This run uses the ASAP7 PDK with modified .lib files. The gates' delay, capacitance and power values were changed, so the results differ from those of the original ASAP7. The other PDK files (.lef, .gds, wire RC) are unchanged.

==> config.mk <==
export PLATFORM = asap7
export DESIGN_NAME = mem_access_stage
export DESIGN_NICKNAME = d
export VERILOG_FILES = /design/src/rtl/mem_stage_pkg.sv /design/src/rtl/mem_wb_reg.sv /design/src/rtl/mem_access_stage.sv
export SDC_FILE = /design/constraint.sdc
export NUM_CORES = 1
export LEC_CHECK = 0
export ABC_AREA = 1
export BC_NLDM_LIB_FILES = /design/modified/asap7sc7p5t_AO_RVT_FF_nldm_211120.lib /design/modified/asap7sc7p5t_INVBUF_RVT_FF_nldm_220122.lib /design/modified/asap7sc7p5t_OA_RVT_FF_nldm_211120.lib /design/modified/asap7sc7p5t_SIMPLE_RVT_FF_nldm_211120.lib /design/modified/asap7sc7p5t_SEQ_RVT_FF_nldm_220123.lib
export BUFFER_PORTS_ARGS = -buffer_cell BUFx2_ASAP7_75t_R
export CORE_MARGIN = 2.5
export CORE_UTILIZATION = 48
export CORNER = BC
export DETAILED_ROUTE_END_ITERATION = 10
export PLACE_DENSITY_LB_ADDON = 0.3
export SLEW_MARGIN = 20
export SYNTH_ARGS = -nofsm -noshare
export SYNTH_HDL_FRONTEND = slang
export SYNTH_SLANG_ARGS = --single-unit
==> constraint.sdc <==
# times in ps, capacitances in fF
create_clock -name clk_i -period 170 [get_ports clk_i]
set_clock_uncertainty 10 [all_clocks]
set_input_delay 0 -clock clk_i [delete_from_list [all_inputs] [get_ports clk_i]]
set_output_delay 0 -clock clk_i [all_outputs]
set_load 5 [all_outputs]
==> src/rtl/mem_stage_pkg.sv <==
// Shared types and constants for the MEM stage: FSM states, WB control bit
// positions and default widths.
package mem_stage_pkg;

  typedef enum logic {
    IDLE = 1'b0,
    WAIT = 1'b1
  } state_e;

  localparam int WB_REGWRITE = 0;
  localparam int WB_MEMTOREG = 1;

  localparam int DEF_TIMEOUT = 255;
  localparam int DEF_ADDR_W  = 32;
  localparam int DEF_DATA_W  = 32;
  localparam int RD_W        = 5;

endpackage

==> src/rtl/mem_wb_reg.sv <==
// MEM/WB pipeline register: loads when the stage advances, otherwise injects a
// bubble by clearing the write-back controls while holding the datapath fields.
module mem_wb_reg
  import mem_stage_pkg::*;
#(
  parameter int DATA_W = DEF_DATA_W
) (
  input  logic              clk_i,
  input  logic              rst_i,
  input  logic              load_i,
  input  logic [1:0]        wb_i,
  input  logic [RD_W-1:0]   rd_i,
  input  logic [DATA_W-1:0] alu_i,
  input  logic              mem_en_i,
  input  logic [DATA_W-1:0] mem_i,
  output logic              reg_write_o,
  output logic              mem_to_reg_o,
  output logic [RD_W-1:0]   rd_o,
  output logic [DATA_W-1:0] alu_o,
  output logic [DATA_W-1:0] memdata_o
);

  always_ff @(posedge clk_i or negedge rst_i) begin
    if (!rst_i) begin
      reg_write_o  <= 1'b0;
      mem_to_reg_o <= 1'b0;
      rd_o         <= '0;
      alu_o        <= '0;
      memdata_o    <= '0;
    end else if (load_i) begin
      reg_write_o  <= wb_i[WB_REGWRITE];
      mem_to_reg_o <= wb_i[WB_MEMTOREG];
      rd_o         <= rd_i;
      alu_o        <= alu_i;
      if (mem_en_i) begin
        memdata_o <= mem_i;
      end
    end else begin
      reg_write_o  <= 1'b0;
      mem_to_reg_o <= 1'b0;
    end
  end

endmodule

==> src/rtl/mem_access_stage.sv <==
// MEM pipeline stage: issues one req/ack data-memory access per load/store,
// stalls upstream until it completes (or times out), and feeds WB.
module mem_access_stage
  import mem_stage_pkg::*;
#(
  parameter int TIMEOUT = DEF_TIMEOUT,
  parameter int ADDR_W  = DEF_ADDR_W,
  parameter int DATA_W  = DEF_DATA_W
) (
  input  logic              clk_i,
  input  logic              rst_i,
  input  logic [1:0]        WB_i,
  input  logic              MemRead_i,
  input  logic              MemWrite_i,
  input  logic [RD_W-1:0]   RDaddr_i,
  input  logic [DATA_W-1:0] ALUdata_i,
  input  logic [DATA_W-1:0] data_i,
  output logic              stall_o,
  output logic              mem_req_o,
  output logic              mem_we_o,
  output logic [ADDR_W-1:0] mem_addr_o,
  output logic [DATA_W-1:0] mem_wdata_o,
  input  logic              mem_ack_i,
  input  logic [DATA_W-1:0] mem_rdata_i,
  output logic              RegWrite_o,
  output logic              MemtoReg_o,
  output logic [RD_W-1:0]   RDaddr_o,
  output logic [DATA_W-1:0] ALUdata_o,
  output logic [DATA_W-1:0] memdata_o,
  output logic [DATA_W-1:0] wbdata_o,
  output logic              err_o
);

  localparam int CNT_W = (TIMEOUT > 1) ? $clog2(TIMEOUT) : 1;
  localparam bit TO_EN = (TIMEOUT != 0);
  localparam logic [CNT_W-1:0] CNT_LAST = CNT_W'((TIMEOUT > 0) ? TIMEOUT - 1 : 0);

  state_e           state_q;
  state_e           state_d;
  logic [CNT_W-1:0] cnt_q;
  logic             access;
  logic             done;
  logic             timeout_hit;
  logic             mem_en;
  logic [DATA_W-1:0] mem_val;

  assign access = MemRead_i | MemWrite_i;

  always_ff @(posedge clk_i or negedge rst_i) begin
    if (!rst_i) begin
      state_q <= IDLE;
    end else begin
      state_q <= state_d;
    end
  end

  always_comb begin
    state_d = state_q;
    unique case (state_q)
      IDLE:    if (access) state_d = WAIT;
      WAIT:    if (done)   state_d = IDLE;
      default: state_d = IDLE;
    endcase
  end

  // An ack always wins over the timeout in the same cycle.
  always_comb begin
    timeout_hit = TO_EN && (state_q == WAIT) && (cnt_q == CNT_LAST) && !mem_ack_i;
    done        = (state_q == WAIT) && (mem_ack_i || timeout_hit);
    stall_o     = access && !done;
  end

  // Request and its address/data are captured in IDLE and frozen through WAIT.
  always_ff @(posedge clk_i or negedge rst_i) begin
    if (!rst_i) begin
      mem_req_o   <= 1'b0;
      mem_we_o    <= 1'b0;
      mem_addr_o  <= '0;
      mem_wdata_o <= '0;
      cnt_q       <= '0;
      err_o       <= 1'b0;
    end else begin
      unique case (state_q)
        IDLE: begin
          if (access) begin
            mem_req_o   <= 1'b1;
            mem_we_o    <= MemWrite_i;
            mem_addr_o  <= ADDR_W'(ALUdata_i);
            mem_wdata_o <= data_i;
            cnt_q       <= '0;
          end
        end
        WAIT: begin
          cnt_q <= cnt_q + CNT_W'(1);
          if (done) begin
            mem_req_o <= 1'b0;
          end
          if (timeout_hit) begin
            err_o <= 1'b1;
          end
        end
        default: ;
      endcase
    end
  end

  assign mem_en  = done && !mem_we_o;
  assign mem_val = timeout_hit ? '0 : mem_rdata_i;

  mem_wb_reg #(
    .DATA_W(DATA_W)
  ) u_mem_wb_reg (
    .clk_i       (clk_i),
    .rst_i       (rst_i),
    .load_i      (!stall_o),
    .wb_i        (WB_i),
    .rd_i        (RDaddr_i),
    .alu_i       (ALUdata_i),
    .mem_en_i    (mem_en),
    .mem_i       (mem_val),
    .reg_write_o (RegWrite_o),
    .mem_to_reg_o(MemtoReg_o),
    .rd_o        (RDaddr_o),
    .alu_o       (ALUdata_o),
    .memdata_o   (memdata_o)
  );

  assign wbdata_o = MemtoReg_o ? memdata_o : ALUdata_o;

endmodule

==> asap7_excerpts/config.mk <==
# Some lines of asap7/config.mk
# The design's config.mk overrides what is set with ?=.
export DONT_USE_CELLS          = *x1p*_ASAP7* *xp*_ASAP7*
export DONT_USE_CELLS          += SDF* ICG*
export MIN_ROUTING_LAYER       ?= M2
export MIN_CLK_ROUTING_LAYER   ?= M4
export MAX_ROUTING_LAYER       ?= M7
==> asap7_excerpts/tech.lef <==
# Some lines of asap7/lef/asap7_tech_1x_201209.lef
LAYER M1
  TYPE ROUTING ;
  DIRECTION VERTICAL ;
  PITCH 0.036 ;
  WIDTH 0.018 ;
END M1
LAYER M2
  TYPE ROUTING ;
  DIRECTION HORIZONTAL ;
  WIDTH 0.018 ;
  PITCH 0.045 0.036 ;
END M2
LAYER M3
  TYPE ROUTING ;
  DIRECTION VERTICAL ;
  PITCH 0.036 ;
  WIDTH 0.018 ;
END M3
LAYER M4
  TYPE ROUTING ;
  DIRECTION HORIZONTAL ;
  PITCH 0.048 ;
  WIDTH 0.024 ;
END M4
LAYER M5
  TYPE ROUTING ;
  DIRECTION VERTICAL ;
  PITCH 0.048 ;
  WIDTH 0.024 ;
END M5
LAYER M6
  TYPE ROUTING ;
  DIRECTION HORIZONTAL ;
  PITCH 0.064 ;
  WIDTH 0.032 ;
END M6
LAYER M7
  TYPE ROUTING ;
  DIRECTION VERTICAL ;
  PITCH 0.064 ;
  WIDTH 0.032 ;
  TYPE ROUTING ;
  DIRECTION VERTICAL ;
END M7
# Some lines of asap7/lef/asap7sc7p5t_28_R_1x_220121a.lef
SITE asap7sc7p5t
  CLASS CORE ;
  SIZE 0.054 BY 0.270 ;
END asap7sc7p5t
==> asap7_excerpts/setRC.tcl <==
# Some lines of asap7/setRC.tcl
# kohm/um and fF/um, for estimates until the routed wires are extracted.
set_layer_rc -layer M2 -resistance 4.62311E-02 -capacitance 1.84542E-01
set_layer_rc -layer M3 -resistance 3.63251E-02 -capacitance 1.53955E-01
set_layer_rc -layer M4 -resistance 2.03083E-02 -capacitance 1.89434E-01
set_layer_rc -layer M5 -resistance 1.93005E-02 -capacitance 1.71593E-01
set_layer_rc -layer M6 -resistance 1.18619E-02 -capacitance 1.76146E-01
set_layer_rc -layer M7 -resistance 1.25311E-02 -capacitance 1.47030E-01
set_wire_rc -signal -resistance 3.23151E-02 -capacitance 1.73323E-01
set_wire_rc -clock -resistance 5.13971E-02 -capacitance 1.44549E-01
==> asap7_excerpts/modified/cells.lib <==
/* modified .lib: these are not the original PDK's values */
/* Excerpt of the modified library that the flow read. Cells: for some kinds of gate, the type with
   the most total area after synthesis of the first run. It also covers part of the worst setup path
   after synthesis of the first run. Delay tables are given for some arcs of that path, cut to the
   rows and columns near its slews and loads. Of an arc's conditions, only those that set its delay
   on the path are kept. The other tables are samples, cut to their first index points. All files
   have the units and conditions of the first. Everything else is left out. */
/* /design/modified/asap7sc7p5t_AO_RVT_FF_nldm_211120.lib (modified) */
library (asap7sc7p5t_AO_RVT_FF_nldm_211120) {
  delay_model : table_lookup;
  capacitive_load_unit (1,ff);
  leakage_power_unit : "1pW";
  time_unit : "1ps";
  voltage_unit : "1V";
  input_threshold_pct_fall : 50;
  input_threshold_pct_rise : 50;
  nom_voltage : 0.77;
  output_threshold_pct_fall : 50;
  output_threshold_pct_rise : 50;
  slew_lower_threshold_pct_fall : 10;
  slew_lower_threshold_pct_rise : 10;
  slew_upper_threshold_pct_fall : 90;
  slew_upper_threshold_pct_rise : 90;
  lu_table_template (delay_template_7x7_x1) {
    variable_1 : input_net_transition;
    variable_2 : total_output_net_capacitance;
  }
  power_lut_template (power_template_7x7_x1) {
    variable_1 : input_transition_time;
    variable_2 : total_output_net_capacitance;
  }
  cell (AOI21x1_ASAP7_75t_R) {
    area : 0.11664;
    leakage_power () {
      value : 44.4359;
    }
    pin (Y) {
      direction : output;
      function : "(!A1 * !B) + (!A2 * !B)";
      max_capacitance : 23.04;
      timing () {
        related_pin : "A2";
        timing_sense : negative_unate;
        timing_type : combinational;
        cell_rise (delay_template_7x7_x1) {
          index_1 ("10, 20");
          index_2 ("0.72, 1.44, 2.88, 5.76, 11.52");
          values ( \
            "6.40609, 7.78384, 10.4834, 15.8182, 26.5137", \
            "7.72668, 9.31852, 12.2369, 17.6244, 28.3044" \
          );
        }
      }
      timing () {
        related_pin : "B";
        timing_sense : negative_unate;
        timing_type : combinational;
        when : "(A1 * !A2)";
        cell_fall (delay_template_7x7_x1) {
          index_1 ("10, 20");
          index_2 ("0.36, 0.72");
          values ( \
            "4.05687, 4.73671", \
            "5.05887, 5.96921" \
          );
        }
      }
      internal_power () {
        related_pin : "B";
        when : "(!A1 * !A2)";
        rise_power (power_template_7x7_x1) {
          index_1 ("5, 10");
          index_2 ("0.36, 0.72, 1.44");
          values ( \
            "0.3248, 0.329582, 0.334552", \
            "0.319334, 0.321987, 0.326667" \
          );
        }
      }
    }
    pin (A1) {
      direction : input;
      capacitance : 1.45055;
      rise_capacitance : 1.43124;
      fall_capacitance : 1.45055;
    }
    pin (A2) {
      direction : input;
      capacitance : 1.27503;
      rise_capacitance : 1.27394;
      fall_capacitance : 1.27503;
    }
    pin (B) {
      direction : input;
      capacitance : 1.4527;
      rise_capacitance : 1.4527;
      fall_capacitance : 1.44978;
    }
  }
}
/* /design/modified/asap7sc7p5t_INVBUF_RVT_FF_nldm_220122.lib (modified) */
library (asap7sc7p5t_INVBUF_RVT_FF_nldm_211120) {
  lu_table_template (delay_template_7x7_x1) {
    variable_1 : input_net_transition;
    variable_2 : total_output_net_capacitance;
  }
  cell (BUFx12f_ASAP7_75t_R) {
    area : 0.26244;
    pin (Y) {
      direction : output;
      function : "A";
      max_capacitance : 368.64;
      timing () {
        related_pin : "A";
        timing_sense : positive_unate;
        timing_type : combinational;
        cell_fall (delay_template_7x7_x1) {
          index_1 ("20, 40, 80");
          index_2 ("11.52, 23.04");
          values ( \
            "21.7929, 25.2492", \
            "26.9993, 30.57", \
            "34.3105, 38.0806" \
          );
        }
      }
    }
    pin (A) {
      direction : input;
      capacitance : 2.57573;
      rise_capacitance : 2.57573;
      fall_capacitance : 2.57094;
    }
  }
  cell (BUFx2_ASAP7_75t_R) {
    area : 0.0729;
    leakage_power () {
      value : 36.531;
    }
    pin (Y) {
      direction : output;
      function : "A";
      max_capacitance : 92.16;
    }
    pin (A) {
      direction : input;
      capacitance : 0.571272;
      rise_capacitance : 0.571272;
      fall_capacitance : 0.570939;
    }
  }
  cell (INVx1_ASAP7_75t_R) {
    area : 0.04374;
    leakage_power () {
      value : 20.222;
    }
    pin (Y) {
      direction : output;
      function : "!A";
      max_capacitance : 46.08;
    }
    pin (A) {
      direction : input;
      capacitance : 0.663205;
      rise_capacitance : 0.663168;
      fall_capacitance : 0.663205;
    }
  }
  cell (INVx3_ASAP7_75t_R) {
    area : 0.0729;
    pin (Y) {
      direction : output;
      function : "!A";
      max_capacitance : 92.16;
      timing () {
        related_pin : "A";
        timing_sense : negative_unate;
        timing_type : combinational;
        cell_rise (delay_template_7x7_x1) {
          index_1 ("5, 10, 20");
          index_2 ("1.44, 2.88, 5.76");
          values ( \
            "4.98448, 6.49873, 9.47476", \
            "6.3524, 8.3305, 11.4464", \
            "8.30617, 10.8913, 14.9786" \
          );
        }
      }
    }
    pin (A) {
      direction : input;
      capacitance : 1.90067;
      rise_capacitance : 1.89991;
      fall_capacitance : 1.90067;
    }
  }
}
/* /design/modified/asap7sc7p5t_OA_RVT_FF_nldm_211120.lib (modified) */
library (asap7sc7p5t_OA_RVT_FF_nldm_211120) {
  lu_table_template (delay_template_7x7_x1) {
    variable_1 : input_net_transition;
    variable_2 : total_output_net_capacitance;
  }
  cell (OAI21x1_ASAP7_75t_R) {
    area : 0.11664;
    leakage_power () {
      value : 57.692;
    }
    pin (Y) {
      direction : output;
      function : "(!A1 * !A2) + (!B)";
      max_capacitance : 46.08;
      timing () {
        related_pin : "A1";
        timing_sense : negative_unate;
        timing_type : combinational;
        cell_rise (delay_template_7x7_x1) {
          index_1 ("5, 10, 20");
          index_2 ("0.72, 1.44");
          values ( \
            "7.31914, 9.15844", \
            "8.76434, 10.5748", \
            "11.1762, 13.4155" \
          );
        }
      }
    }
    pin (A1) {
      direction : input;
      capacitance : 1.14007;
      rise_capacitance : 1.14007;
      fall_capacitance : 1.12693;
    }
    pin (A2) {
      direction : input;
      capacitance : 0.992606;
      rise_capacitance : 0.991401;
      fall_capacitance : 0.992606;
    }
    pin (B) {
      direction : input;
      capacitance : 1.26858;
      rise_capacitance : 1.26801;
      fall_capacitance : 1.26858;
    }
  }
}
/* /design/modified/asap7sc7p5t_SIMPLE_RVT_FF_nldm_211120.lib (modified) */
library (asap7sc7p5t_SIMPLE_RVT_FF_nldm_250407) {
  lu_table_template (delay_template_7x7) {
    variable_1 : input_net_transition;
    variable_2 : total_output_net_capacitance;
  }
  power_lut_template (power_template_7x7) {
    variable_1 : input_transition_time;
    variable_2 : total_output_net_capacitance;
  }
  cell (AND2x2_ASAP7_75t_R) {
    area : 0.08748;
    cell_leakage_power : 40.2114;
    leakage_power () {
      value : 40.2114;
    }
    pin (Y) {
      direction : output;
      function : "(A * B)";
      max_capacitance : 92.16;
      timing () {
        related_pin : "A";
        timing_sense : positive_unate;
        timing_type : combinational;
        cell_rise (delay_template_7x7) {
          index_1 ("5, 10");
          index_2 ("1.44, 2.88, 5.76");
          values ( \
            "15.5394, 18.2002, 22.7901", \
            "16.5766, 19.2349, 23.8187" \
          );
        }
      }
    }
    pin (A) {
      direction : input;
      capacitance : 0.548561;
      rise_capacitance : 0.548561;
      fall_capacitance : 0.537609;
    }
    pin (B) {
      direction : input;
      capacitance : 0.559701;
      rise_capacitance : 0.558855;
      fall_capacitance : 0.559701;
    }
  }
  cell (NAND2x1_ASAP7_75t_R) {
    area : 0.08748;
    cell_leakage_power : 37.9719;
    leakage_power () {
      value : 37.9719;
    }
    pin (Y) {
      direction : output;
      function : "(!A) + (!B)";
      max_capacitance : 46.08;
      timing () {
        related_pin : "A";
        timing_sense : negative_unate;
        timing_type : combinational;
        cell_rise (delay_template_7x7) {
          index_1 ("5, 10, 20");
          index_2 ("0.72, 1.44, 2.88");
          values ( \
            "9.15083, 11.5135, 16.1062", \
            "11.0849, 13.4617, 18.0856", \
            "14.5073, 17.3353, 22.1415" \
          );
        }
      }
    }
    pin (A) {
      direction : input;
      capacitance : 1.07898;
      rise_capacitance : 1.07898;
      fall_capacitance : 1.04531;
    }
    pin (B) {
      direction : input;
      capacitance : 1.08055;
      rise_capacitance : 1.07894;
      fall_capacitance : 1.08055;
    }
  }
  cell (NOR2x1_ASAP7_75t_R) {
    area : 0.08748;
    cell_leakage_power : 22.019;
    leakage_power () {
      value : 22.019;
    }
    pin (Y) {
      direction : output;
      function : "(!A * !B)";
      max_capacitance : 46.08;
      internal_power () {
        related_pin : "B";
        rise_power (power_template_7x7) {
          index_1 ("5, 10");
          index_2 ("0.72, 1.44");
          values ( \
            "0.308872, 0.31601", \
            "0.300936, 0.306855" \
          );
        }
      }
    }
    pin (A) {
      direction : input;
      capacitance : 1.19838;
      rise_capacitance : 1.15803;
      fall_capacitance : 1.19838;
    }
    pin (B) {
      direction : input;
      capacitance : 1.21461;
      rise_capacitance : 1.21461;
      fall_capacitance : 1.21245;
    }
  }
  cell (NOR2x2_ASAP7_75t_R) {
    area : 0.1458;
    pin (Y) {
      direction : output;
      function : "(!A * !B)";
      max_capacitance : 92.16;
      timing () {
        related_pin : "A";
        timing_sense : negative_unate;
        timing_type : combinational;
        cell_fall (delay_template_7x7) {
          index_1 ("10, 20, 40");
          index_2 ("1.44, 2.88, 5.76");
          values ( \
            "8.19326, 9.95656, 13.3347", \
            "10.3941, 12.6294, 16.3813", \
            "13.3642, 16.3042, 21.1724" \
          );
        }
      }
      timing () {
        related_pin : "B";
        timing_sense : negative_unate;
        timing_type : combinational;
        cell_fall (delay_template_7x7) {
          index_1 ("20, 40, 80");
          index_2 ("1.44, 2.88, 5.76, 11.52, 23.04");
          values ( \
            "8.66694, 11.2064, 15.2744, 21.9986, 35.1163", \
            "10.9095, 14.2106, 19.5289, 27.8619, 41.3376", \
            "13.8927, 18.2292, 25.2423, 36.2373, 53.0355" \
          );
        }
      }
    }
    pin (A) {
      direction : input;
      capacitance : 2.31914;
      rise_capacitance : 2.24266;
      fall_capacitance : 2.31914;
    }
    pin (B) {
      direction : input;
      capacitance : 2.44924;
      rise_capacitance : 2.44924;
      fall_capacitance : 2.4446;
    }
  }
  cell (OR2x2_ASAP7_75t_R) {
    area : 0.08748;
    cell_leakage_power : 84.3712;
    leakage_power () {
      value : 84.3712;
    }
    pin (Y) {
      direction : output;
      function : "(A) + (B)";
      max_capacitance : 92.16;
      timing () {
        related_pin : "A";
        timing_sense : positive_unate;
        timing_type : combinational;
        cell_rise (delay_template_7x7) {
          index_1 ("5, 10, 20");
          index_2 ("1.44, 2.88");
          values ( \
            "18.2831, 21.2979", \
            "20.2808, 23.2878", \
            "24.046, 27.0528" \
          );
        }
      }
    }
    pin (A) {
      direction : input;
      capacitance : 0.551154;
      rise_capacitance : 0.539051;
      fall_capacitance : 0.551154;
    }
    pin (B) {
      direction : input;
      capacitance : 0.54916;
      rise_capacitance : 0.54916;
      fall_capacitance : 0.548612;
    }
  }
  cell (TIEHIx1_ASAP7_75t_R) {
    area : 0.04374;
    cell_leakage_power : 0.778361;
    leakage_power () {
      value : 0.778361;
    }
    pin (H) {
      direction : output;
      function : "1";
    }
  }
}
/* /design/modified/asap7sc7p5t_SEQ_RVT_FF_nldm_220123.lib (modified) */
library (asap7sc7p5t_SEQ_RVT_FF_nldm_220123) {
  lu_table_template (delay_template_7x7) {
    variable_1 : input_net_transition;
    variable_2 : total_output_net_capacitance;
  }
  power_lut_template (passive_power_template_7x1) {
    variable_1 : input_transition_time;
  }
  cell (DFFASRHQNx1_ASAP7_75t_R) {
    area : 0.37908;
    leakage_power () {
      value : 125.843;
    }
    pin (QN) {
      direction : output;
      function : "IQN";
      max_capacitance : 46.08;
      timing () {
        related_pin : "CLK";
        timing_sense : non_unate;
        timing_type : rising_edge;
        cell_fall (delay_template_7x7) {
          index_1 ("5, 10");
          index_2 ("2.88, 5.76");
          values ( \
            "31.7945, 38.3451", \
            "32.8403, 39.3889" \
          );
        }
      }
    }
    pin (CLK) {
      direction : input;
      capacitance : 0.533341;
      rise_capacitance : 0.533341;
      fall_capacitance : 0.533135;
      internal_power () {
        when : "(!D * !RESETN * !SETN * !QN)";
        rise_power (passive_power_template_7x1) {
          index_1 ("5, 10, 20");
          values ( \
            "0.284325, 0.280211, 0.276226" \
          );
        }
      }
    }
    pin (D) {
      direction : input;
      capacitance : 0.660835;
      rise_capacitance : 0.660835;
      fall_capacitance : 0.657742;
    }
    pin (RESETN) {
      direction : input;
      capacitance : 0.851084;
      rise_capacitance : 0.851084;
      fall_capacitance : 0.848321;
    }
    pin (SETN) {
      direction : input;
      capacitance : 1.23433;
      rise_capacitance : 1.23184;
      fall_capacitance : 1.23433;
    }
    ff (IQN,IQNN) {
      clear : "!SETN";
      clocked_on : "CLK";
      next_state : "!D";
      preset : "!RESETN";
    }
  }
}
(results with the modified .lib)
# After elaboration in Yosys (flattened, before gate mapping)

Index checks and enable logic that the tools add are counted.

Flip-flop bits (word level): 147
Input port bits: 108
Output and inout bits: 171

Add/sub/neg operators: 1
Equality and inequality tests: 3
Muxes and demuxes: 12
Bitwise gates (word level): 3
Reduce and logical (&&, ||, !) cells: 13

Operator list:

| kind                                                                     | count |
|---|---|
| 32-bit two-way mux                                                       | 2 |
| 8-bit one-hot mux with 2 select lines                                    | 1 |
| 8-bit by 1-bit adder with 8-bit output (second input constant)           | 1 |
| 8-bit == test (second input constant)                                    | 1 |
| 8-bit two-way mux                                                        | 1 |
| 2-bit AND reduction                                                      | 4 |
| 1-bit two-way mux                                                        | 6 |
| 1-bit logical AND                                                        | 5 |
| 1-bit one-hot mux with 2 select lines                                    | 2 |
| 1-bit logical NOT                                                        | 3 |
| 2-bit by 1-bit inequality test with 1-bit output (second input constant) | 1 |
| 2-bit inequality test (second input constant)                            | 1 |
| 1-bit inverter                                                           | 2 |
| 1-bit logical OR                                                         | 1 |
| 1-bit OR                                                                 | 1 |

# Depth between registers and ports, before layout

Gate-level depths: netlist of the first run.

Word-level depth: 9
Gate-level depth with buffers: 9
Mapped depth without buffers: 8

# By module

A second synthesis of the first run with hierarchy kept.

Cell total of the unflattened synthesis: 787
Area, all modules: 106.361 µm²

Modules (own cells, without submodules):

| module           | instances | cells each | area each (µm²) | seq. area each (µm²) |
|---|---|---|---|---|
| mem_access_stage | 1         | 452        | 59.720          | 28.810 |
| mem_wb_reg       | 1         | 335        | 46.641          | 26.915 |

# Least setup slack after synthesis of the first run

OpenSTA, ideal clock, no wires.

Kind: reg2reg
Start: register cnt_q[0]
End: register u_mem_wb_reg.memdata_o[23]
Setup time: 4.0 ps
Data arrival time: 164.8 ps
Path slack: -8.8 ps
Stages on the path, launching flop included: 10
Clock period less this slack: 178.8 ps
Cells stage by stage: DFFASRHQNx1 -> INVx1 -> NOR2x2 -> INVx3 -> NOR2x2 -> AOI21x1 -> NOR2x2 -> BUFx12f -> AOI21x1 -> AOI21x1

Longest elaborated chain between the ends: 9
Elaborated cells on any way between the ends: 11
Classes of those cells: eq/ne: 1; mux: 1; bitwise: 1; reduce/logical: 8

RTL lines:

| what                               | RTL line               | text |
|---|---|---|
| from (decl)                        | mem_access_stage.sv:40 | `logic [CNT_W-1:0] cnt_q;` |
| from (signal assigned)             | mem_access_stage.sv:94 | `cnt_q <= cnt_q + CNT_W'(1);` |
| 8-bit == test (*)                  | mem_access_stage.sv:68 | `timeout_hit = TO_EN && (state_q == WAIT) && (cnt_q == CNT_LAST) && !mem_ack_i;` |
| 1-bit logical AND (*) (2 in a row) | mem_access_stage.sv:68 |  |
| 1-bit logical OR                   | mem_access_stage.sv:69 | `done = (state_q == WAIT) && (mem_ack_i \|\| timeout_hit);` |
| 1-bit logical AND                  | mem_access_stage.sv:69 |  |
| 1-bit logical NOT                  | mem_access_stage.sv:70 | `stall_o = access && !done;` |
| 1-bit logical AND                  | mem_access_stage.sv:70 |  |
| 1-bit inverter (no line)           | --                     |  |
| 2-bit AND reduction (no line)      | --                     |  |
| to (signal assigned)               | mem_wb_reg.sv:36       | `memdata_o <= mem_i;` |
| to (decl)                          | mem_wb_reg.sv:20       | `output logic [DATA_W-1:0] memdata_o` |

Every way passes the cells marked *; elsewhere a longest branch is shown, timed or not.
A chain may end at the register's enable or synchronous reset.

# Worst setup path after layout of the first run

Start: register u_mem_wb_reg.mem_to_reg_o
End: output port wbdata_o[29]

Longest elaborated chain between the ends: 1

RTL lines:

| what                   | RTL line                | text |
|---|---|---|
| from (decl)            | mem_wb_reg.sv:17        | `output logic mem_to_reg_o,` |
| from (signal assigned) | mem_wb_reg.sv:32        | `mem_to_reg_o <= wb_i[WB_MEMTOREG];` |
| 32-bit two-way mux     | mem_access_stage.sv:128 | `assign wbdata_o = MemtoReg_o ? memdata_o : ALUdata_o;` |
| to (decl)              | mem_access_stage.sv:30  | `output logic [DATA_W-1:0] wbdata_o,` |

Every way passes these cells.

# The excerpt's cells in the synthesized netlist of the first run

Cells by type:

| cell type        | count | area (µm²) |
|---|---|---|
| DFFASRHQNx1      | 147   | 55.725 |
| AOI21x1          | 104   | 12.131 |
| NOR2x1           | 104   | 9.098 |
| INVx1            | 187   | 8.179 |
| NAND2x1          | 38    | 3.324 |
| BUFx2            | 32    | 2.333 |
| BUFx12f          | 3     | 0.787 |
| AND2x2           | 8     | 0.700 |
| NOR2x2           | 4     | 0.583 |
| OAI21x1          | 1     | 0.117 |
| OR2x2            | 1     | 0.087 |
| INVx3            | 1     | 0.073 |
| TIEHIx1          | 1     | 0.044 |
| other types (10) | 167   | 18.342 |
| all cells        | 798   | 111.522 |

# Worst setup path after synthesis of the first run, arc by arc

OpenSTA, ideal clock, no wires.

Kind: reg2reg
Launch clock arrival: 0.0 ps

Arc by arc:

| cell type   | arc       | transitions  | input transition (ps) | fanout | output load (fF) | cell delay (ps) |
|---|---|---|---|---|---|---|
| DFFASRHQNx1 | CLK to QN | rise to fall | 0.0                   | 3      | 2.91             | 30.8 |
| INVx1       | A to Y    | fall to rise | 18.3                  | 2      | 3.19             | 18.8 |
| NOR2x2      | B to Y    | rise to fall | 26.1                  | 3      | 3.98             | 13.8 |
| INVx3       | A to Y    | fall to rise | 15.9                  | 1      | 2.24             | 8.8 |
| NOR2x2      | A to Y    | rise to fall | 10.3                  | 3      | 3.07             | 10.3 |
| AOI21x1     | A2 to Y   | fall to rise | 13.7                  | 2      | 5.64             | 16.3 |
| NOR2x2      | B to Y    | rise to fall | 27.6                  | 7      | 12.81            | 25.7 |
| BUFx12f     | A to Y    | fall to fall | 35.8                  | 10     | 14.09            | 26.7 |
| AOI21x1     | A2 to Y   | fall to rise | 13.5                  | 1      | 1.45             | 8.3 |
| AOI21x1     | B to Y    | rise to fall | 15.5                  | 1      | 0.66             | 5.3 |

Data arrival time: 164.8 ps
Required time: 156.0 ps
Path slack: -8.8 ps

(results with the modified .lib)
==> reports/qor.csv, run 1 <==
stage,metric,value,unit
flow_run,max_cap_viol_count,0,
worst_setup_path,critical_path_arrival,204,ps
place,post-dp-hpwl,2495,microns
cts,cts_tree,done,
place,portBuffers,278,
pwr,leakage,48.98,nW
layout,antenna_cells,0,
cts,clock_sinks,147,
yosys,yosys-top-cells-area,"DFFASRHQNx1 50%, AOI21x1 11%, AO21x1 8.2%",
layout,layout-drive-gt1-share,53.84,%
global_routing,overflow,0,
cts,clk_latency,73,ps
yosys,synthCells,798,
yosys,synth.distinct_cells,23,
global_routing,grt_use_m2,19.83,%
global_routing,use_m3,21.87,%
timing,setup_violations,85,
floorplanning,io_pins,279,
worst_setup_path,reg2reg_from,cnt_q[0],
worst_setup_path,path_cells,"BUFx6f, BUFx12f, NOR2x1, AO21x1, BUFx6f",
floorplanning,start_util,49.49,%
layout,nNetsFinal,1930,
timing,fin_crit,213.7,ps
worst_setup_path,r2r_cells,9,
hold_path,hold_depth,7,
timing,max_freq,4.679,GHz
cts,cts_buffers,17,
worst_setup_path,cp_common_cell,BUFx6f,
pwr,ir_drop,9913,uV
layout,synthToLayoutAreaGrowth,77.32,%
yosys,yosysMostFrequentCell,INVx1,
timing,setup_ws,-43.74,ps
run_status,failed_checks,setup timing,
worst_setup_path,cpPeakStageDelay,39,ps
worst_setup_path,r2r_setup_slack,-21,ps
detailed_routing,avgRoutedWirePerCell,2.380,microns
yosys,syn_avg_cell_area,0.1398,sq um
floorplanning,die_x,20.24,microns
yosys,seq_area_frac_synth,49.97,%
timing,maxSlewHeadroom,64.59,%
floorplanning,die_h,20.24,microns
run_status,status,"finished, violations left",
global_routing,grt_pass1_vias,9734,
timing,rsz0062_at_grt,true,
timing,worst-slew-pin-transition,113.3,ps
detailed_routing,vias,12310,
worst_setup_path,start_kind,flip-flop,
detailed_routing,drcViolationCount,0,
global_routing,gr-max-usage-layer,M3,
global_routing,grt_pass1_wl,5410,microns
cts,h-tree-depth,4,
yosys,yosysWarnings,1,
worst_setup_path,r2r_end,u_mem_wb_reg.memdata_o[28],
global_routing,grt_use_total,10.43,%
timing,finalCritPeriodShare,125.7,%
pwr,total_power,5.157,mW
cts,cts_max_path_buffers,2,
floorplanning,rows,55,
global_routing,grt_max_degree,37,
detailed_routing,dr.pass1.iters,4,
yosys,yosysTopAreaCell,DFFASRHQNx1,
yosys,synthArstFlopShare,100.0,%
detailed_routing,routed_wirelength,4629,microns
yosys,netlist_area,111.5,sq um
layout,n_fill_cell,762,
hold_path,hp-class,primary input to flip-flop,
yosys,yosysTopAreaCellShare,49.97,%
hold_path,min_to,mem_addr_o[16],
worst_setup_path,path_max_fanout,7,
worst_setup_path,cp.required,160,ps
cts,root_buffer,BUFx4,
yosys,ys_top_cells_by_count,"187 x INVx1, 147 x DFFASRHQNx1, 104 x AO21x1, 104 x AOI21x1, 104 x NOR2x1",
cts,clkTransAtPathRegs,16,ps
timing,hold_viol,0,
pwr,power_density,26080,nW/um^2
hold_path,min_from,ALUdata_i[16],
timing,slew_viol_final,0,
worst_setup_path,endpoint_kind,primary output,
place,gp_congestion,0.5565,
detailed_routing,drt_iter0_markers,261,
floorplanning,dieArea,409.7,sq um
detailed_routing,via_per_inst,6.331,
yosys,synth-main-ff-cell,DFFASRHQNx1,
floorplanning,core_area,225.3,sq um
yosys,synth_seq_cells,147,
detailed_routing,antenna_left,0,
global_routing,grt.m4_usage,5.666,%
worst_setup_path,crit_type,flip-flop to primary output,
worst_setup_path,crit_slowest_cell,DFFASRHQNx1,
layout,ff_latch_area,55.72,sq um
timing,whs,3.844,ps
layout,multiInputGateArea,44.25,sq um
==> metal layers <==
layer	wire length, microns	share of wire, %
M4	658	14
M7	0	0
M2	1234	27
M6	0	0
M3	2465	53
M5	270	5.8
==> placed cells by master, fill, tap and decap left out, drive strengths merged <==
cell type and n:
AND2 8, AND3 5, AO21 104, AO31 1
AO32 1, AOI21 104, AOI211 37, BUF 930
CKINVDC 2, DFFASRHQN 147, INV 199, NAND2 38
NOR2 109, NOR3 1, OAI21 1, OR2 1
TIEHI 147
==> critical path: cells and delay by family, from the launching register on <==
| kind | cells | cell delay (ps) |
|---|---|---|
| AO/OA/AOI/OAI | 1 | 15 |
| buffers and inverters | 3 | 59 |
| flip-flops | 1 | 39 |
| AND/OR/NAND/NOR | 1 | 11 |
==> layout make-up <==
cell class | count | share of cell area, %
clock inverters | 12 | 0.8110
flip-flops and latches | 147 | 28.18
repair buffers | 910 | 37.59
multi-input cells | 410 | 22.38
inverters | 189 | 4.247
tie cells | 147 | 3.251
well taps | 110 | 1.622
clock buffers | 20 | 1.917
==> state kept, by name (all words and copies together), names as in the netlist <==
signal                     cells
mem_addr_o                    32
mem_wdata_o                   32
u_mem_wb_reg.alu_o            32
u_mem_wb_reg.memdata_o        32
cnt_q                          8
u_mem_wb_reg.rd_o              5
err_o                          1
mem_req_o                      1
mem_we_o                       1
state_q                        1
u_mem_wb_reg.mem_to_reg_o      1
u_mem_wb_reg.reg_write_o       1
==> logic make-up (layout without fill, tap and decap cells) <==
| family | after synthesis | after routing | synth area share (%) |
|---|---|---|---|
| other cells | 1 | 147 | 0.03922 |
| compound gates | 248 | 248 | 25.26 |
| buf+inv | 241 | 1131 | 11.71 |
| simple gates | 161 | 162 | 13.02 |
| flops | 147 | 147 | 49.97 |
==> repair_timing <==
action,CTS,global route
pin swaps,2,11
endpoints found under the hold margin,292,129
setup buffers,6,12
resized for setup,99,80
hold buffers,275,282
gates cloned,6,13
endpoints found under the setup margin,106,171
==> worst max-delay path by stage <==
| stage | end | slack, ps | start | depth (start not counted) |
|---|---|---|---|---|
| floorplan | u_mem_wb_reg.memdata_o[23] | -4 | state_q | 9 |
| global placement | mem_wdata_o[27] | 0.6 | state_q | 5 |
| detailed placement | mem_wdata_o[27] | -2 | state_q | 5 |
| CTS | wbdata_o[1] | -37 | u_mem_wb_reg.mem_to_reg_o | 5 |
| global route | wbdata_o[29] | -49 | u_mem_wb_reg.mem_to_reg_o | 5 |
| finish | wbdata_o[29] | -44 | u_mem_wb_reg.mem_to_reg_o | 5 |
==> where the power goes <==
group	internal [mW]	total [mW]	switching (mW)
logic	0.908	2.50	1.60
clock network	0.540	1.14	0.598
registers	1.27	1.51	0.243
total	2.72	5.16	2.44
==> through the flow <==
step                instance area [sq um]  util (%)  setup slack, ps  std cells  setup TNS [ps]
finish                              197.7     87.76           -43.74       1945           -1785
global route                        197.7     87.76           -48.81       1945           -2171
CTS                                 171.6     76.15           -36.70       1639           -1238
detailed placement                  141.3     62.70           -2.223       1320          -18.21
global placement                    141.3     62.70           0.5989       1320               0
floorplan                           118.3         -           -4.439        944          -123.7
Power figures use the tool's default switching activity.
==> run 2: changes to the inputs <==
SETUP_SLACK_MARGIN = 40.0   (was default)
(results with the modified .lib)
==> run 2 against run 1 <==
Against the previous run: the flow now stops in global routing; synthesized area is the same; synthesized cell count unchanged.
==> reports/qor.csv, run 2 <==
stage,metric,value,unit,change
place,portBuffers,278,,unchanged
global_routing,grt_max_degree,34,,
run_status,status,aborted with a tool error,,
run_status,tool.error,"[ERROR DPL-0038] Utilization greater than 100%, impossible to legalize",,
yosys,ys_top_cells_by_count,"187 x INVx1, 147 x DFFASRHQNx1, 104 x AO21x1, 104 x AOI21x1, 104 x NOR2x1",,
place,post-dp-hpwl,2515,microns,+0.82%
yosys,synth.distinct_cells,23,,unchanged
yosys,netlist_area,111.5,sq um,unchanged
cts,cts_buffers,17,,unchanged
yosys,synthAdderAreaFrac,0,%,unchanged
yosys,yosysTopAreaCellShare,49.97,%,unchanged
yosys,yosys-top-cells-area,"DFFASRHQNx1 50%, AOI21x1 11%, AO21x1 8.2%",,
cts,root_buffer,BUFx4,,
cts,cts_max_path_buffers,2,,unchanged
yosys,yosysTopAreaCell,DFFASRHQNx1,,
yosys,synth_seq_cells,147,,unchanged
yosys,seq_area_frac_synth,49.97,%,unchanged
yosys,synthXorXnorAreaFrac,0,%,unchanged
yosys,yosysMostFrequentCell,INVx1,,
yosys,yosysWarnings,1,,unchanged
floorplanning,die_h,20.24,microns,unchanged
run_status,stop_stage,global routing,,
timing,endpoint_type,primary output,,
floorplanning,io_pins,279,,unchanged
cts,h-tree-depth,4,,unchanged
floorplanning,start_util,49.49,%,unchanged
yosys,synthCells,798,,unchanged
place,post-place-ws,1.773,ps,+3.996 ps
cts,clock_sinks,147,,unchanged
yosys,synth-main-ff-cell,DFFASRHQNx1,,
yosys,synth_compound_area_share,25.26,%,unchanged
floorplanning,rows,55,,unchanged
yosys,syn_avg_cell_area,0.1398,sq um,unchanged
timing,grt_worst_setup_endpoint,stall_o,,
yosys,synth_comb_area_leader,compound AO/OA/AOI/OAI gates,,
floorplanning,die_x,20.24,microns,unchanged
place,gp_congestion,0.5512,,-0.95%
yosys,synth_simple_gate_area_share,13.02,%,unchanged
yosys,synthArstFlopShare,100.0,%,unchanged
==> run 2: cell counts after synthesis <==
No cell type changed its count.
==> run 2: repair_timing <==
item,in CTS
endpoints found under the setup margin,315
pin swaps,64
hold endpoints to repair,291
setup buffers,56
hold buffers,290
gates resized for setup,348
cloned,32
==> run 2: kinds of logic after synthesis <==
logic type | after synthesis
buf+inv | 241
flops | 147
compound gates | 248
simple gates | 161
other cells | 1
==> run 2: metrics by stage <==
stage               area [sq um]  instances  hold slack [ps]
floorplan                  120.0        944           -21.49
global placement           142.0       1319            6.144
detailed placement         142.0       1319            6.359
CTS                        190.2       1729           -64.10
==> run 3: changes to the inputs <==
CORE_UTILIZATION = 40   (was 48)
PLACE_DENSITY_LB_ADDON = 0.15   (was 0.3)
SETUP_SLACK_MARGIN = default   (was 40.0)
clock period = 220 ps   (was 170 ps; I/O delays follow)
(results with the modified .lib)
==> run 3 against run 2 <==
Against the previous run: the flow now finishes, with violations (hold timing).
==> reports/qor.csv, run 3 (synthesis gave the netlist of run 1 again) <==
stage,metric,value,unit,change
floorplanning,io_pins,279,,unchanged
timing,worst-slew-pin-transition,173.6,ps,
detailed_routing,drcViolationCount,0,,
worst_setup_path,crit_type,flip-flop to primary output,,
run_status,failed_checks,hold timing,,
worst_setup_path,reg2reg_from,cnt_q[0],,
pwr,power_density,20830,nW/um^2,
place,post-dp-hpwl,2627,microns,+4.4%
timing,max_freq,4.593,GHz,
worst_setup_path,critical_path_arrival,208,ps,
worst_setup_path,endpoint_kind,primary output,,
timing,maxSlewHeadroom,45.75,%,
cts,cts_max_path_buffers,2,,unchanged
global_routing,grt_pass1_wl,5319,microns,
detailed_routing,drt_iter0_markers,181,,
layout,stdcell_area,191.8,sq um,
worst_setup_path,path_cells,"BUFx6f, NOR2x1, AO21x1, BUFx3",,
worst_setup_path,path_max_fanout,20,,
floorplanning,die_h,21.70,microns,+7.2%
detailed_routing,wl_m4,496,microns,
timing,hold_viol,17,,
detailed_routing,wl_m3,2008,microns,
detailed_routing,routed_wirelength,3966,microns,
cts,clk_latency,73,ps,
layout,nNetsFinal,1942,,
timing,whs,-32.46,ps,
floorplanning,start_util,40.71,%,-8.8 points
floorplanning,core_area,273.9,sq um,
floorplanning,rows,61,,+11%
layout,final_cell_mix,"866 x BUFx2, 186 x INVx1, 147 x DFFASRHQNx1, 147 x TIEHIx1, 104 x AOI21x1",,
detailed_routing,via_per_inst,5.773,,
hold_path,min_from,mem_rdata_i[6],,
layout,antenna_cells,0,,
global_routing,grt_pass1_vias,9396,,
place,portBuffers,278,,unchanged
floorplanning,die_x,21.70,microns,+7.2%
timing,finalCritPeriodShare,98.96,%,
place,dpl_cell_area,140.5,sq um,-1.1%
global_routing,grt_use_total,8.932,%,
layout,layout_commonest_cell,BUFx2,,
run_status,status,"finished, violations left",,
worst_setup_path,cp.required,210,ps,
worst_setup_path,startpoint,u_mem_wb_reg.mem_to_reg_o,,
layout,synthToLayoutAreaGrowth,72.01,%,
cts,cts_buffers,17,,unchanged
detailed_routing,wl_m2,1241,microns,
detailed_routing,dr.pass1.iters,4,,
detailed_routing,vias,11360,,
cts,h-tree-depth,4,,unchanged
timing,slew_viol_final,0,,
worst_setup_path,start_kind,flip-flop,,
detailed_routing,avgRoutedWirePerCell,2.015,microns,
timing,setup_violations,0,,
timing,fin_crit,217.7,ps,
layout,layout-drive-gt1-share,52.82,%,
place,gp_congestion,0.5427,,-1.5%
pwr,leakage,45.46,nW,
worst_setup_path,crit_slowest_cell,DFFASRHQNx1,,
global_routing,grt_max_degree,42,,
detailed_routing,antenna_left,0,,
timing,fin_setup_tns,0,ps,
cts,cts_tree,done,,
cts,clkTransAtPathRegs,14,ps,
pwr,ir_drop,9756,uV,
hold_path,hp-class,primary input to flip-flop,,
worst_setup_path,cpPeakStageDelay,48,ps,
timing,rsz0062_at_grt,true,,
global_routing,overflow,0,,
cts,clock_sinks,147,,unchanged
cts,root_buffer,BUFx4,,
flow_run,max_cap_viol_count,0,,
floorplanning,dieArea,470.8,sq um,
## run 3: stage by stage
step	std cells	setup slack, ps	power, mW	util [%]	hold slack (ps)
floorplan	944	41.19	2.275	-	-21.49
global placement	1322	29.15	2.695	51.29	6.122
detailed placement	1322	27.94	2.703	51.29	6.228
CTS	1629	-1.387	3.836	60.86	-65.82
global route	1968	-2.853	4.128	70.03	-35.36
finish	1968	2.289	3.995	70.03	-32.46
## run 3: final timing paths
| check | cells after the start | end | slack, ps |
|---|---|---|---|
| min in group asynchronous | 5 | mem_wdata_o[26] | 4 |
| setup reg to reg | 10 | u_mem_wb_reg.memdata_o[24] | 9 |
| hold / removal | 5 | u_mem_wb_reg.memdata_o[6] | -32 |
| hold reg to reg | 1 | mem_req_o | 18 |
| max in group asynchronous | 6 | mem_we_o | 112 |
| setup / recovery | 4 | wbdata_o[8] | 2 |
## run 3: cell type report
cell class,count,area [sq um]
Clock buffer,24,5.016
Tap cell,122,3.558
Timing Repair Buffer,923,69.21
Tie cell,147,6.430
Multi-Input combinational cell,409,42.88
Clock inverter,7,0.6853
Fill cell,1414,82.10
Inverter,189,8.325
Sequential cell,147,55.72
## run 3: per-layer routing
metal / global-route usage (%) / share of wire, %
M5: 3.467 / 5.5
M6: 0 / 0.025
M3: 17.90 / 51
M7: 0 / 0
M4: 5.640 / 13
M2: 16.87 / 31
## run 3: power by group
part / internal, mW / leakage [nW] / switching, mW
Clock: 0.532 / 2.35 / 0.446
Sequential: 0.983 / 11.4 / 0.158
Combinational: 0.690 / 31.7 / 1.19
Total: 2.20 / 45.5 / 1.79
## run 3: repair_timing
item,in CTS,in global routing
pin swaps,1,1
endpoints found under the hold margin,254,200
setup endpoints to repair,26,34
gates cloned,0,1
setup buffers,3,9
gates resized for setup,15,11
hold buffers,273,329
## run 3: critical path: cells and delay by family, from the launching register on
family	cells	cell delay (ps)
buf+inv	2	50
compound gates	1	13
flops	1	48
simple gates	1	14
==> run 4: changes to the inputs <==
CTS_BUF_LIST = BUFx4_ASAP7_75t_R   (was default)
PLACE_DENSITY = 0.66   (was default)
PLACE_DENSITY_LB_ADDON = default   (was 0.15)
(results with the modified .lib)
==> run 4 against run 3 <==
Against the previous run: the flow now finishes without violations; worst hold slack improved by 37 ps; critical path depth increased by 3; clock power shrank 38%; routed wire length increased by 2.5%; critical path type unchanged; critical endpoint is now stall_o.
==> reports/qor.csv, run 4 (synthesis gave the netlist of run 1 again) <==
stage,metric,value,unit,change
run_status,status,"finished, final reports clean",,
layout,layout-drive-gt1-share,52.43,%,-0.39 points
cts,cts_buffers,17,,unchanged
global_routing,grt_pass1_wl,5311,microns,-0.15%
detailed_routing,routed_wirelength,4065,microns,+2.5%
detailed_routing,drcViolationCount,0,,unchanged
timing,hold_viol,0,,-17
worst_setup_path,start_kind,flip-flop,,
layout,nNetsFinal,1927,,-0.77%
timing,setup_violations,0,,unchanged
pwr,total_power,3.601,mW,-9.9%
global_routing,grt_pass1_vias,9325,,-0.76%
timing,fin_crit,214.5,ps,-3.250 ps
flow_run,max_cap_viol_count,0,,unchanged
floorplanning,dieArea,470.8,sq um,unchanged
place,post-place-ws,19.23,ps,-8.714 ps
floorplanning,io_pins,279,,unchanged
pwr,leakage,43.51,nW,-4.3%
detailed_routing,drt_iter0_markers,227,,+25%
detailed_routing,via_per_inst,5.902,,+2.2%
cts,cts_max_path_buffers,2,,unchanged
layout,n_fill_cell,1300,,-8.1%
floorplanning,core_area,273.9,sq um,unchanged
pwr,power_density,19170,nW/um^2,-8.0%
timing,worst-slew-pin-transition,193.9,ps,+20.29 ps
timing,slew_viol_final,0,,unchanged
timing,whs,4.041,ps,+36.50 ps
worst_setup_path,crit_type,flip-flop to primary output,,
place,post-dp-hpwl,2607,microns,-0.74%
timing,maxSlewHeadroom,39.41,%,-6.3 points
worst_setup_path,cp.required,210,ps,about the same
detailed_routing,avgRoutedWirePerCell,2.081,microns,+3.3%
cts,h-tree-depth,4,,unchanged
cts,clock_sinks,147,,unchanged
cts,root_buffer,BUFx4,,
timing,setup_ws,5.539,ps,+3.250 ps
worst_setup_path,critical_path_arrival,204,ps,-3 ps
place,gp_congestion,0.5548,,+2.2%
global_routing,grt_use_total,8.912,%,-0.020 points
place,placed_cells,1324,,+0.15%
worst_setup_path,cpPeakStageDelay,32,ps,-16 ps
floorplanning,die_h,21.70,microns,unchanged
worst_setup_path,crit_family,buffers and inverters,,
cts,clk_latency,67,ps,-6 ps
layout,final_cell_mix,"865 x BUFx2, 186 x INVx1, 147 x DFFASRHQNx1, 147 x TIEHIx1, 104 x AOI21x1",,
timing,max_freq,4.663,GHz,+1.5%
pwr,ir_drop,8252,uV,-15%
timing,finalCritPeriodShare,97.48,%,-1.5 points
floorplanning,start_util,40.71,%,unchanged
timing,rsz0062_at_grt,true,,
layout,ff_latch_area,55.72,sq um,unchanged
layout,layout_commonest_cell,BUFx2,,
worst_setup_path,endpoint_kind,primary output,,
layout,antenna_cells,0,,unchanged
detailed_routing,antenna_left,0,,unchanged
global_routing,grt_max_degree,48,,+14%
worst_setup_path,cp_num_buf_inv,3,,+1
detailed_routing,dr.pass1.iters,4,,unchanged
hold_path,hp-class,primary input to flip-flop,,
worst_setup_path,path_max_fanout,5,,-75%
detailed_routing,vias,11530,,+1.5%
cts,clkTransAtPathRegs,22,ps,+8 ps
floorplanning,die_x,21.70,microns,unchanged
global_routing,overflow,0,,unchanged
cts,cts_tree,done,,
worst_setup_path,path_cells,"NOR2x1, AND2x4, AO31x2, AO21x2, BUFx12f, INVx1, BUFx3",,
layout,final_util,68.60,%,-1.4 points
place,portBuffers,278,,unchanged
layout,multiInputGateArea,42.88,sq um,unchanged
floorplanning,rows,61,,unchanged
layout,stdcell_count,1953,,-0.76%
layout,synthToLayoutAreaGrowth,68.49,%,
worst_setup_path,crit_slowest_cell,DFFASRHQNx1,,
==> run 4: cell count changes in the layout (fill, tap and decap cells not counted), moves of 2 or more <==
cell / delta
BUFx10: -16
BUFx4: +18
BUFx24: -2
BUFx6f: -4
BUFx3: -10
INVx4: +4
BUFx12: -2
BUFx4f: -4
==> run 4: final cells by class <==
class                      instances  share of cell area (%)
clock buffer                      19                   1.032
clock inverter                    12                  0.6750
inverter                         189                   4.430
multi-input combinational        409                   22.82
sequential                       147                   29.66
tap                              122                   1.893
tie                              147                   3.422
timing repair buffer             908                   36.07
==> run 4: worst min-delay path, stage by stage <==
cell and delay (ps):
BUFx2 13, BUFx2 16, BUFx2 15, BUFx2 15
NAND2x1 9, BUFx2 16, AOI21x1 5
==> run 4: timing repair <==
action                                  in CTS  in global routing
setup buffers                                6                  2
gates cloned                                 1                  0
resized for setup                            7                  3
hold buffers                               274                315
hold endpoints to repair                   177                157
endpoints found under the setup margin       1                  8
==> run 4: worst paths after layout <==
check	startpoint	end	slack, ps	depth (start not counted)
worst min-delay path	mem_rdata_i[31]	u_mem_wb_reg.memdata_o[31]	4	7
worst max-delay path	cnt_q[2]	stall_o	6	7
worst min register to register	mem_req_o	mem_req_o	18	1
worst max register to register	state_q	mem_wdata_o[22]	9	7
max in group asynchronous	rst_i	mem_addr_o[19]	116	5
min in group asynchronous	rst_i	mem_req_o	5	5
==> run 4: stage by stage <==
stage | area (sq um) | TNS [ps]
after detailed placement | 140.6 | 0
after floorplan | 117.9 | 0
after global placement | 140.6 | 0
after global routing | 187.9 | -4.963
after CTS | 164.6 | 0
final | 187.9 | 0
==> run 4: layer usage <==
| metal | GRT usage (%) | vias to the layer above | wire length (microns) |
|---|---|---|---|
| M1 | - | 4350 | - |
| M2 | 16.83 | 6129 | 1227 |
| M3 | 17.25 | 870 | 1990 |
| M4 | 6.484 | 176 | 606 |
| M5 | 3.400 | 2 | 240 |
| M6 | 0 | 0 | 0 |
| M7 | 0 | - | 0 |
==> run 4: power by group <==
group / total (mW) / internal, mW / switching [mW]
combinational: 1.86 / 0.672 / 1.19
clock: 0.605 / 0.195 / 0.410
sequential: 1.13 / 0.978 / 0.156
total: 3.60 / 1.85 / 1.76
